--- src/rtl/mem_arbiter.sv ---
// Round-robin arbiter between the instruction cache (client 0) and the data
// cache (client 1) in front of the single main-memory port. It steers each
// 4-beat read response back to the cache that issued the read.
//
// Handshake rule for every channel: a transfer happens in a cycle where
// valid and ready are both high. A producer holds valid and its payload
// stable until that transfer. Ready may depend on valid.
module mem_arbiter #(
    parameter int MEM_ADDR_BITS   = 28,
    parameter int MEM_DATA_BITS   = 128,
    parameter int BEATS           = 4,
    parameter int MAX_OUTSTANDING = 4
) (
    input  logic                       clk,
    input  logic                       reset,
    // client 0 (instruction cache)
    input  logic                       c0_req_valid,
    output logic                       c0_req_ready,
    input  logic [MEM_ADDR_BITS-1:0]   c0_req_addr,
    input  logic                       c0_req_rw,
    input  logic                       c0_req_data_valid,
    output logic                       c0_req_data_ready,
    input  logic [MEM_DATA_BITS-1:0]   c0_req_data_bits,
    input  logic [MEM_DATA_BITS/8-1:0] c0_req_data_mask,
    output logic                       c0_resp_valid,
    output logic [MEM_DATA_BITS-1:0]   c0_resp_data,
    // client 1 (data cache)
    input  logic                       c1_req_valid,
    output logic                       c1_req_ready,
    input  logic [MEM_ADDR_BITS-1:0]   c1_req_addr,
    input  logic                       c1_req_rw,
    input  logic                       c1_req_data_valid,
    output logic                       c1_req_data_ready,
    input  logic [MEM_DATA_BITS-1:0]   c1_req_data_bits,
    input  logic [MEM_DATA_BITS/8-1:0] c1_req_data_mask,
    output logic                       c1_resp_valid,
    output logic [MEM_DATA_BITS-1:0]   c1_resp_data,
    // memory side
    output logic                       mem_req_valid,
    input  logic                       mem_req_ready,
    output logic [MEM_ADDR_BITS-1:0]   mem_req_addr,
    output logic                       mem_req_rw,
    output logic                       mem_req_data_valid,
    input  logic                       mem_req_data_ready,
    output logic [MEM_DATA_BITS-1:0]   mem_req_data_bits,
    output logic [MEM_DATA_BITS/8-1:0] mem_req_data_mask,
    input  logic                       mem_resp_valid,
    input  logic [MEM_DATA_BITS-1:0]   mem_resp_data
);

    localparam int PTR_W  = $clog2(MAX_OUTSTANDING);
    localparam int CNT_W  = PTR_W + 1;
    localparam int BEAT_W = $clog2(BEATS);

    typedef enum logic {ST_IDLE, ST_LOCKED} state_t;

    state_t             state_q, state_d;
    logic               lock_id_q, lock_id_d;
    logic               last_q, last_d;
    logic               req_done_q, req_done_d;
    logic               data_done_q, data_done_d;

    logic               fifo_q [MAX_OUTSTANDING];
    logic [PTR_W-1:0]   wr_ptr_q, rd_ptr_q;
    logic [CNT_W-1:0]   count_q;
    logic [BEAT_W-1:0]  beat_q;

    logic fifo_full, fifo_empty, elig0, elig1, active, gid;
    logic g_valid, g_rw, g_dvalid, req_hs, data_hs, dready, done;
    logic resp_hit, head, push, pop;

    assign fifo_full  = (count_q == CNT_W'(MAX_OUTSTANDING));
    assign fifo_empty = (count_q == '0);

    // A read is not a candidate while no owner slot is free, so a waiting
    // write from the other cache can still get through.
    assign elig0 = c0_req_valid && (c0_req_rw || !fifo_full);
    assign elig1 = c1_req_valid && (c1_req_rw || !fifo_full);

    // Combinational grant: locked owner first, otherwise round-robin on ties.
    always_comb begin
        active = 1'b0;
        gid    = 1'b0;
        if (state_q == ST_LOCKED) begin
            active = 1'b1;
            gid    = lock_id_q;
        end else begin
            active = elig0 || elig1;
            gid    = (elig0 && elig1) ? ~last_q : elig1;
        end
    end

    assign g_valid  = gid ? c1_req_valid      : c0_req_valid;
    assign g_rw     = gid ? c1_req_rw         : c0_req_rw;
    assign g_dvalid = gid ? c1_req_data_valid : c0_req_data_valid;

    assign mem_req_addr      = gid ? c1_req_addr      : c0_req_addr;
    assign mem_req_rw        = g_rw;
    assign mem_req_data_bits = gid ? c1_req_data_bits : c0_req_data_bits;
    assign mem_req_data_mask = gid ? c1_req_data_mask : c0_req_data_mask;

    // Each half of a write is presented only until it has been accepted once.
    assign mem_req_valid      = !reset && active && g_valid && !req_done_q
                                && (g_rw || !fifo_full);
    assign mem_req_data_valid = !reset && active && g_dvalid && g_rw && !data_done_q;

    assign req_hs  = mem_req_valid && mem_req_ready;
    assign data_hs = mem_req_data_valid && mem_req_data_ready;
    assign dready  = !reset && active && g_rw && mem_req_data_ready && !data_done_q;

    assign c0_req_ready      = !gid && req_hs;
    assign c1_req_ready      =  gid && req_hs;
    assign c0_req_data_ready = !gid && dready;
    assign c1_req_data_ready =  gid && dready;

    assign done = g_rw ? ((req_done_q || req_hs) && (data_done_q || data_hs)) : req_hs;

    // Lock FSM next state: hold the grant until the transaction completes.
    always_comb begin
        state_d     = state_q;
        lock_id_d   = lock_id_q;
        last_d      = last_q;
        req_done_d  = req_done_q;
        data_done_d = data_done_q;
        if (active) begin
            if (done) begin
                state_d     = ST_IDLE;
                last_d      = gid;
                req_done_d  = 1'b0;
                data_done_d = 1'b0;
            end else begin
                state_d     = ST_LOCKED;
                lock_id_d   = gid;
                req_done_d  = req_done_q || req_hs;
                data_done_d = data_done_q || data_hs;
            end
        end
    end

    // Lock FSM state register.
    always_ff @(posedge clk) begin
        if (reset) begin
            state_q     <= ST_IDLE;
            lock_id_q   <= 1'b0;
            last_q      <= 1'b0;
            req_done_q  <= 1'b0;
            data_done_q <= 1'b0;
        end else begin
            state_q     <= state_d;
            lock_id_q   <= lock_id_d;
            last_q      <= last_d;
            req_done_q  <= req_done_d;
            data_done_q <= data_done_d;
        end
    end

    // Response steering: a beat with no recorded owner is dropped.
    assign resp_hit      = !reset && mem_resp_valid && !fifo_empty;
    assign head          = fifo_q[rd_ptr_q];
    assign c0_resp_valid = resp_hit && !head;
    assign c1_resp_valid = resp_hit &&  head;
    assign c0_resp_data  = mem_resp_data;
    assign c1_resp_data  = mem_resp_data;

    assign push = req_hs && !g_rw;
    assign pop  = resp_hit && (beat_q == BEAT_W'(BEATS - 1));

    // Owner storage: written on each accepted read.
    always_ff @(posedge clk) begin
        if (push) begin
            fifo_q[wr_ptr_q] <= gid;
        end
    end

    // Owner FIFO pointers, occupancy and beat counter.
    always_ff @(posedge clk) begin
        if (reset) begin
            wr_ptr_q <= '0;
            rd_ptr_q <= '0;
            count_q  <= '0;
            beat_q   <= '0;
        end else begin
            if (push) wr_ptr_q <= wr_ptr_q + 1'b1;
            if (pop)  rd_ptr_q <= rd_ptr_q + 1'b1;
            count_q <= count_q + CNT_W'(push) - CNT_W'(pop);
            if (resp_hit) beat_q <= pop ? '0 : beat_q + 1'b1;
        end
    end

endmodule
--- config.mk ---
export PLATFORM = ihp-sg13g2
export DESIGN_NAME = mem_arbiter
export DESIGN_NICKNAME = d
export VERILOG_FILES = /design/src/rtl/mem_arbiter.sv
export SDC_FILE = /design/constraint.sdc
export NUM_CORES = 1
export LEC_CHECK = 0
export ABC_CLOCK_PERIOD_IN_PS = 1400
export BUFFER_PORTS_ARGS = -buffer_cell sg13g2_buf_2
export CAP_MARGIN = 0
export CORE_AREA = 24 24 290 293
export CTS_CLUSTER_SIZE = 4
export DETAILED_ROUTE_END_ITERATION = 8
export DIE_AREA = 0 0 314 317
export PLACE_DENSITY = 0.34
export SLEW_MARGIN = 5
export SYNTH_ARGS = -nofsm -noshare
export SYNTH_HDL_FRONTEND = slang
export SYNTH_SLANG_ARGS = --single-unit
--- constraint.sdc ---
create_clock -name clk -period 1.4 [get_ports clk]
set_input_delay 0.14 -clock clk [delete_from_list [all_inputs] [get_ports clk]]
set_output_delay 0.14 -clock clk [all_outputs]
set_load 0.05 [all_outputs]
---- Word-level counts from Yosys, hierarchy flattened ----
Memory sizes are Yosys's and may differ from the RTL's. A register that Yosys moved wholly into a read port is not among the register bits.
Index checks and enable logic that the tools add are counted.
storage, ports and cells
  register bits after elaboration ......... 14
  RAM bits ................................ 4
  bits of input ports ..................... 483
  output and inout bits ................... 437
  memories kept ........................... 1
operators by class
  $add $sub $neg .......................... 5
  eq/ne operators ......................... 2
  multiplexer cells ....................... 18
  bitwise gates (word level) .............. 2
  reduce and logical (&&, ||, !) cells .... 43
memories
  memory  depth  bits a word  read ports  clocked after Yosys merged registers in  wr ports  line  text
  fifo_q  4      1            1           1                                        1         63    logic fifo_q [MAX_OUTSTANDING];
operators by type and width
  operator                                      number
  two-way mux 128 bit                           1
  two-way mux 28 bit                            1
  logical AND 1 bit                             26
  two-way mux 16 bit                            1
  two-way mux 1 bit                             12
  zero test 1 bit                               8
  adder 2 x 1 -> 2 bit (second input constant)  3
  logical OR 1 bit                              6
  two-way mux 2 bit                             3
  AND reduction 2 bit                           2
  adder 3 x 1 -> 3 bit                          1
  == test 3 bit (second input constant)         1
  zero test 3 bit                               1
  subtractor 3 x 1 -> 3 bit                     1
  == test 2 bit (second input constant)         1
  inverter 1 bit                                2

---- Longest topological paths before layout ----
Gate-level depths: netlist (run 1).
  word-level depth ........................ 17
  mapped depth ............................ 10
  gate-level depth less buffers ........... 8

---- Worst setup path after synthesis (run 1) ----
No wires, ideal clock.
  kind .................................... register to output
  start point ............................. reg count_q[2]
  end point ............................... out c0_req_data_ready
  arrival ................................. 1393 ps
  required time ........................... 1260 ps
  setup slack ............................. -133 ps
  cell stages (with the launch flop) ...... 9
  buffers on the path ..................... 4
  cell sequence ........................... dfrbpq_1 > buf_8 > nor2b_2 > a21oi_2 > a21o_1 > buf_8 > buf_4 > buf_2 > nor3_1
on the way
  longest elaborated chain between the ends .. 12
  elaborated cells on any way between the ends .. 18
  classes of those cells .................. eq/ne (1); mux (4); reduce/logical (13)
RTL lines
  element                               line    text
  start: declaration                    65      logic [CNT_W-1:0] count_q;
  start signal: assignment              185     count_q <= count_q + CNT_W'(push) - CNT_W'(pop);
  == test 3 bit *                       72      assign fifo_full = (count_q == CNT_W'(MAX_OUTSTANDING));
  zero test 1 bit *                     77, 78
  logical OR 1 bit (on tied branches)   77, 78
  logical AND 1 bit (on tied branches)  77, 78
  logical AND 1 bit                     89      gid = (elig0 && elig1) ? ~last_q : elig1;
  two-way mux 1 bit                     89
  two-way mux 1 bit                     84      if (state_q == ST_LOCKED) begin
  two-way mux 1 bit                     94      assign g_rw = gid ? c1_req_rw : c0_req_rw;
  logical AND 1 bit (3 in a row)        109     assign dready = !reset && active && g_rw && mem_req_data_ready && !data_done_q;
  logical AND 1 bit *                   113     assign c0_req_data_ready = !gid && dready;
  end: declaration                      22      output logic c0_req_data_ready,
Every way passes the cells marked *; elsewhere a longest branch is shown, timed or not.

---- Final worst setup path (run 1) ----
  start point ............................. reg count_q[2]
  end point ............................... out mem_req_data_bits[54]
on the way
  longest elaborated chain between the ends .. 8
  elaborated cells on any way between the ends .. 10
  classes of those cells .................. eq/ne (1); mux (3); reduce/logical (6)
RTL lines
  element                               line    text
  == test 3 bit *                       72
  zero test 1 bit *                     77, 78
  logical OR 1 bit (on tied branches)   77, 78
  logical AND 1 bit (on tied branches)  77, 78
  logical AND 1 bit                     89
  two-way mux 1 bit *                   89
  two-way mux 1 bit *                   84
  two-way mux 128 bit *                 99      assign mem_req_data_bits = gid ? c1_req_data_bits : c0_req_data_bits;
  end: declaration                      45      output logic [MEM_DATA_BITS-1:0] mem_req_data_bits,
Marked as above.

==> out/results.ini, run 1 <==
[sta]
hold_slack_ps=280
worst_pin_slew_ps=329
fin_skew_ps=4.43
timing.final.ws_setup_ps=-95.2
period_minus_slack_ps=1500
hold_viol_final=0
drv_fanout=0
fmax_mhz=669
maxSlewViolCount=0
rsz0062_at_grt=yes
relSlewSlack_pct=86.9
min_period_over_period_pct=107
setup_viol=141
finalSetupTns_ps=-6600

[yosys]
synthCells=594
synth_top_area_share_pct=44.1
syn_area_um2=7500
ys_top_cells_by_area=mux2_1 (44%), buf_1 (25%), dfrbpq_1 (13%)
ys.flop_type=dfrbpq_1
yosysSeqAreaShare_pct=13.1
syn_avg_cell_area_um2=12.6
synth_top_area_cell=mux2_1
synth_seq_cells=20
synth_cell_types=35
yosysWarnings=1

[clock_network]
clk_latency_ps=140
htreeDepth=2
cts_sinks=20
cts_buffer_depth=2
clkTransAtPathRegs_ps=30
cts_hold_buffers=0
cts_tree=done
cts_buffers=5
cts-root-buf=buf_8

[setup_path]
crit_type=register to output pin
cp-start-kind=register
critical_path_peak_fanout=7
cp-end-kind=output pin
required_ps=1260
critPathArrivalTime_ps=1360

[floorplanning]
tap_cells=0
start_util_pct=10.7
floorplan.io_pins=920
dieWidth_um=314
die_h_um=317
core_area_um2=70400
rows=70
die_area_um2=99500

[placed_design]
place_ws_ps=-137
gp_congestion=0.741
numPortBuffers=535
dpl.hpwl_um=63600

[pwr]
power.density_nw_per_um2=484
power_leakage_nw=3650
ir_drop_v=0.0106

[status]
violations=setup timing
status=finished, violations left

[route]
num_vias=5505
wl_metal2_um=33900
drc_errors=0
routed_wl_um=67900
route.metal4.wl_um=2260
wl_metal3_um=30400
drtIter0Drc=332
ant_nets=0
drtPass1Iterations=4
avgViaCountPerCell=5.68
post_drt_wl_per_cell_um=70.0

[grt]
antenna_found_initial=0
gr-total-overflow=0
first_global_vias=6132
grt_pass1_wl_um=82400
grt_use_total_pct=8.47
grt_max_degree=9

[layout]
area_growth_pct=90.5
fin_nets=1455
diodes=0
layout-drive-gt1-share_pct=69.4

[flow_run]
max-cap-violations=0

[worst_hold_path]
hold_class=primary input to output pin

[stage by stage]
step | std cells | util, % | instance area [um^2] | total power, mW
5_1_grt | 970 | 20.3 | 14300 | 7.20
3_3_place_gp | 941 | 16.2 | 11400 | 5.25
2_1_floorplan | 613 | - | 7650 | 4.18
3_5_place_dp | 941 | 16.2 | 11400 | 5.23
4_1_cts | 962 | 19.6 | 13800 | 6.74
6_report | 970 | 20.3 | 14300 | 6.91
[metal layers]
metal,share of wire (%),track usage [%]
Metal5,2.1,0.679
Metal4,3.3,0.591
Metal3,45,13.8
Metal2,50,19.3
[registers in the layout (all words and copies together), names as in the netlist, 2 cells and up, named ones only]
register  count
fifo_q        4
count_q       3
beat_q        2
rd_ptr_q      2
wr_ptr_q      2
[logic make-up after synthesis]
| family | count (synthesis) | synth area share, % |
|---|---|---|
| AO/OA/AOI/OAI | 23 | 3.46 |
| XOR/XNOR | 6 | 1.16 |
| buffers and inverters | 294 | 29.5 |
| flip-flops | 20 | 13.1 |
| multiplexers | 184 | 44.8 |
| other | 1 | 0.0968 |
| AND/OR/NAND/NOR | 66 | 7.89 |
[Yosys cell counts (all sizes together) (2+ instances only)]
cell type  number
nand2b          4
nand3           5
nor2           20
mux2          183
and3            2
inv            12
xor2            2
nor2b           8
dfrbpq         20
a21oi           8
o21ai           7
nand2           9
and2            7
buf           282
xnor2           4
a221oi          4
a21o            3
nor3            7
[worst paths after layout]
kind | from | to | slack [ps] | depth (start not counted)
max | count_q[2] | mem_req_data_bits[54] | -100 | 9
min | mem_resp_data[49] | c1_resp_data[49] | 280 | 0
max reg2reg | count_q[1] | lock_id_q | -50 | 11
min reg2reg | fifo_q[0] | fifo_q[0] | 320 | 1
[layout by cell type (no fill, tap or decap), types with 2 or more instances in the layout]
| cell type | netlist | final |
|---|---|---|
| nor2b_2 | 2 | 2 |
| buf_4 | 3 | 68 |
| nor3_1 | 6 | 2 |
| xnor2_1 | 4 | 4 |
| xor2_1 | 2 | 2 |
| mux2_2 | 1 | 57 |
| nand2_2 | 2 | 3 |
| tiehi | 1 | 20 |
| buf_1 | 262 | 48 |
| inv_2 | 1 | 2 |
| nor2_2 | 0 | 3 |
| a221oi_1 | 4 | 4 |
| dfrbpq_1 | 20 | 19 |
| a21oi_2 | 3 | 4 |
| nor2b_1 | 6 | 6 |
| buf_2 | 14 | 367 |
| nand2_1 | 7 | 6 |
| and2_2 | 0 | 2 |
| and2_1 | 7 | 5 |
| a21o_1 | 3 | 2 |
| mux2_1 | 182 | 126 |
| nor2_1 | 20 | 17 |
| buf_16 | 0 | 13 |
| o21ai_1 | 7 | 7 |
| inv_1 | 11 | 10 |
| nand3_1 | 5 | 5 |
| a21oi_1 | 5 | 4 |
| buf_8 | 3 | 143 |
| nand2b_1 | 4 | 4 |
| nor3_2 | 1 | 5 |
[area by class of cell]
| type | count | area [um^2] |
|---|---|---|
| clock buffer | 5 | 118 |
| inverter | 12 | 68.9 |
| multi-input combinational | 279 | 4450 |
| timing repair buffer | 634 | 8510 |
| tie | 20 | 145 |
| fill | 5061 | 56100 |
| sequential | 20 | 982 |
[power breakdown]
| part | total [mW] | internal, mW | switching, mW |
|---|---|---|---|
| registers | 0.867 | 0.845 | 0.0213 |
| logic | 5.61 | 2.87 | 2.74 |
| clock network | 0.432 | 0.263 | 0.165 |
| total | 6.91 | 3.98 | 2.93 |
[timing repair]
item	in CTS	in global routing
resized for setup	342	57
setup buffers	18	9
endpoints found under the setup margin	185	191
endpoints found under the hold margin	0	0
pin swaps	9	7
[worst max-delay path: stages, from the launching register on]
cell and delay (ps):
dfrbpq_2 200, nor2b_2 130, a21oi_2 70, a21o_2 190
buf_16 100, buf_16 80, buf_2 90, buf_8 80
mux2_1 130, buf_4 130
Note: power is estimated with default switching activity, not from simulation.
==> run 2: changes to the inputs <==
--- a/config.mk
+++ b/config.mk
@@ -5,7 +5,7 @@
 export SDC_FILE = /design/constraint.sdc
 export NUM_CORES = 1
 export LEC_CHECK = 0
-export ABC_CLOCK_PERIOD_IN_PS = 1400
+export ABC_CLOCK_PERIOD_IN_PS = 1350
 export BUFFER_PORTS_ARGS = -buffer_cell sg13g2_buf_2
 export CAP_MARGIN = 0
 export CORE_AREA = 24 24 290 293
==> constraint.sdc (replaced) <==
create_clock -name clk -period 1.35 [get_ports clk]
set_input_delay 0.135 -clock clk [delete_from_list [all_inputs] [get_ports clk]]
set_output_delay 0.135 -clock clk [all_outputs]
set_load 0.05 [all_outputs]
==> run 2 against run 1 <==
The run still ends with setup timing unresolved. Non-clock buffer count grew 34. Sequential cell count is the same. Core utilization grew 2.5 points. Power grew 16%. Hold slack lost 10 ps. Global-route usage shrank 0.88 points. Clock power grew 2%. Final cell count grew 3.5%. Die area is the same. Sequential power grew 3.9%. Combinational power grew 19%. Critical path depth grew 1. Critical endpoint is now mem_req_data_bits[90]. Largest power group unchanged. Highest routed layer unchanged.
==> out/results.ini, run 2 (synthesized netlist as in run 1, its figures left out) <==
[setup_path]
cp-startpoint=count_q[1]
endpoint=mem_req_data_bits[90]
rr_worst_depth=12
cp-end-kind=output pin
required_ps=1220
critical_path_peak_fanout=8
worstReg2RegEnd=req_done_q
rrSetupSlack_ps=-90
cp-start-kind=register
regToRegStartpoint=count_q[1]
critPathArrivalTime_ps=1380
crit_type=register to output pin

[placed_design]
gp_congestion=0.693
numPortBuffers=535
dpl.hpwl_um=56100
dpl.cell_count=958

[pwr]
power.density_nw_per_um2=500
ir_drop_v=0.00629
power_leakage_nw=3610

[layout]
top_register=fifo_q
layout-drive-gt1-share_pct=75.6
area_growth_pct=114
diodes=0
fin_nets=1489
layoutNonFillerInstCount=1004
mostFrequentLayoutCell=buf_2
largest_reg_flops=4
top_regs=fifo_q: 4 flops, count_q: 3 flops
final_cell_mix=buf_2 (372), buf_8 (194), mux2_2 (122)

[route]
wl_metal3_um=29400
num_vias=5491
ant_nets=0
avgViaCountPerCell=5.47
drc_errors=0
drtIter0Drc=245
wl_metal2_um=29600
drtPass1Iterations=4
route.metal4.wl_um=565
routed_wl_um=60800
post_drt_wl_per_cell_um=60.6

[sta]
drv_fanout=0
min_period_over_period_pct=112
fmax_mhz=661
relSlewSlack_pct=92.7
worst_pin_slew_ps=182
hold_slack_ps=270
timing.final.ws_setup_ps=-162
fin_skew_ps=1.86
rsz0062_at_grt=yes
setup_viol=189
period_minus_slack_ps=1510
hold_viol_final=0
maxSlewViolCount=0

[clock_network]
clk_latency_ps=140
cts_buffer_depth=2
cts_tree=done
cts-root-buf=buf_8
cts_buffers=5
htreeDepth=2
clkTransAtPathRegs_ps=30
cts_sinks=20

[grt]
gr-total-overflow=0
first_global_vias=6350
grt_pass1_wl_um=75900
grt_use_total_pct=7.59
grt_max_degree=9
antenna_found_initial=0

[floorplanning]
dieWidth_um=314
core_area_um2=70400
die_h_um=317
die_area_um2=99500
rows=70
start_util_pct=10.7
floorplan.io_pins=920
tap_cells=0

[flow_run]
max-cap-violations=0

[worst_hold_path]
hold_class=primary input to output pin

[status]
status=finished, violations left
violations=setup timing

run 2: cell count changes in the layout (fill, tap and decap cells not counted), sizes merged:
cell  change
buf      +34
run 2: layout make-up:
cell class	count	area, um^2
multi-input combinational	279	4570
fill	4903	54300
clock buffer	5	118
inverter	12	67.1
sequential	20	985
timing repair buffer	668	10100
tie	20	145
run 2: critical path, stage by stage, from the launching register on:
cell,delay [ps]
dfrbpq_2,180
nor2_2,70
buf_1,70
a21o_1,110
a21o_2,150
buf_16,110
buf_16,80
buf_16,70
buf_1,70
mux2_2,200
buf_8,100
run 2: layer usage:
metal	share of wire [%]	track usage, %
Metal2	49	16.4
Metal3	48	13.5
Metal4	0.93	0.152
Metal5	2.0	0.462
run 2: how the worst min path moves through the flow:
stage,startpoint,endpoint,slack [ps],depth (start not counted)
2_1_floorplan,req_done_q,req_done_q,300,2
3_3_place_gp,mem_resp_data[59],c0_resp_data[59],270,0
3_5_place_dp,mem_resp_data[59],c0_resp_data[59],270,0
4_1_cts,mem_resp_data[59],c0_resp_data[59],270,0
5_1_grt,mem_resp_data[10],c1_resp_data[10],270,0
6_report,mem_resp_data[79],c0_resp_data[79],270,0
run 2: repair_timing:
item / 4_1_cts / 5_1_grt
hold buffers: 0 / 0
cloned: 0 / 0
pin swaps: 14 / 13
setup buffers: 16 / 28
setup endpoints to repair: 186 / 193
gates resized for setup: 397 / 88
run 2: stage by stage:
stage	total power, mW	util [%]	setup TNS (ps)	worst slack (ps)	instance area, um^2
2_1_floorplan	4.43	-	-3.71	-3.71	7850
3_3_place_gp	5.47	16.6	-17040	-200	11700
4_1_cts	7.40	21.0	-19300	-163	14800
3_5_place_dp	5.46	16.6	-19110	-317	11700
5_1_grt	8.33	22.8	-38540	-274	16000
6_report	8.02	22.8	-17650	-162	16000
run 2: where the power goes:
part	total [mW]	switching (mW)	internal [mW]
logic	6.68	2.91	3.77
registers	0.901	0.0230	0.878
clock network	0.440	0.164	0.273
total	8.02	3.10	4.92
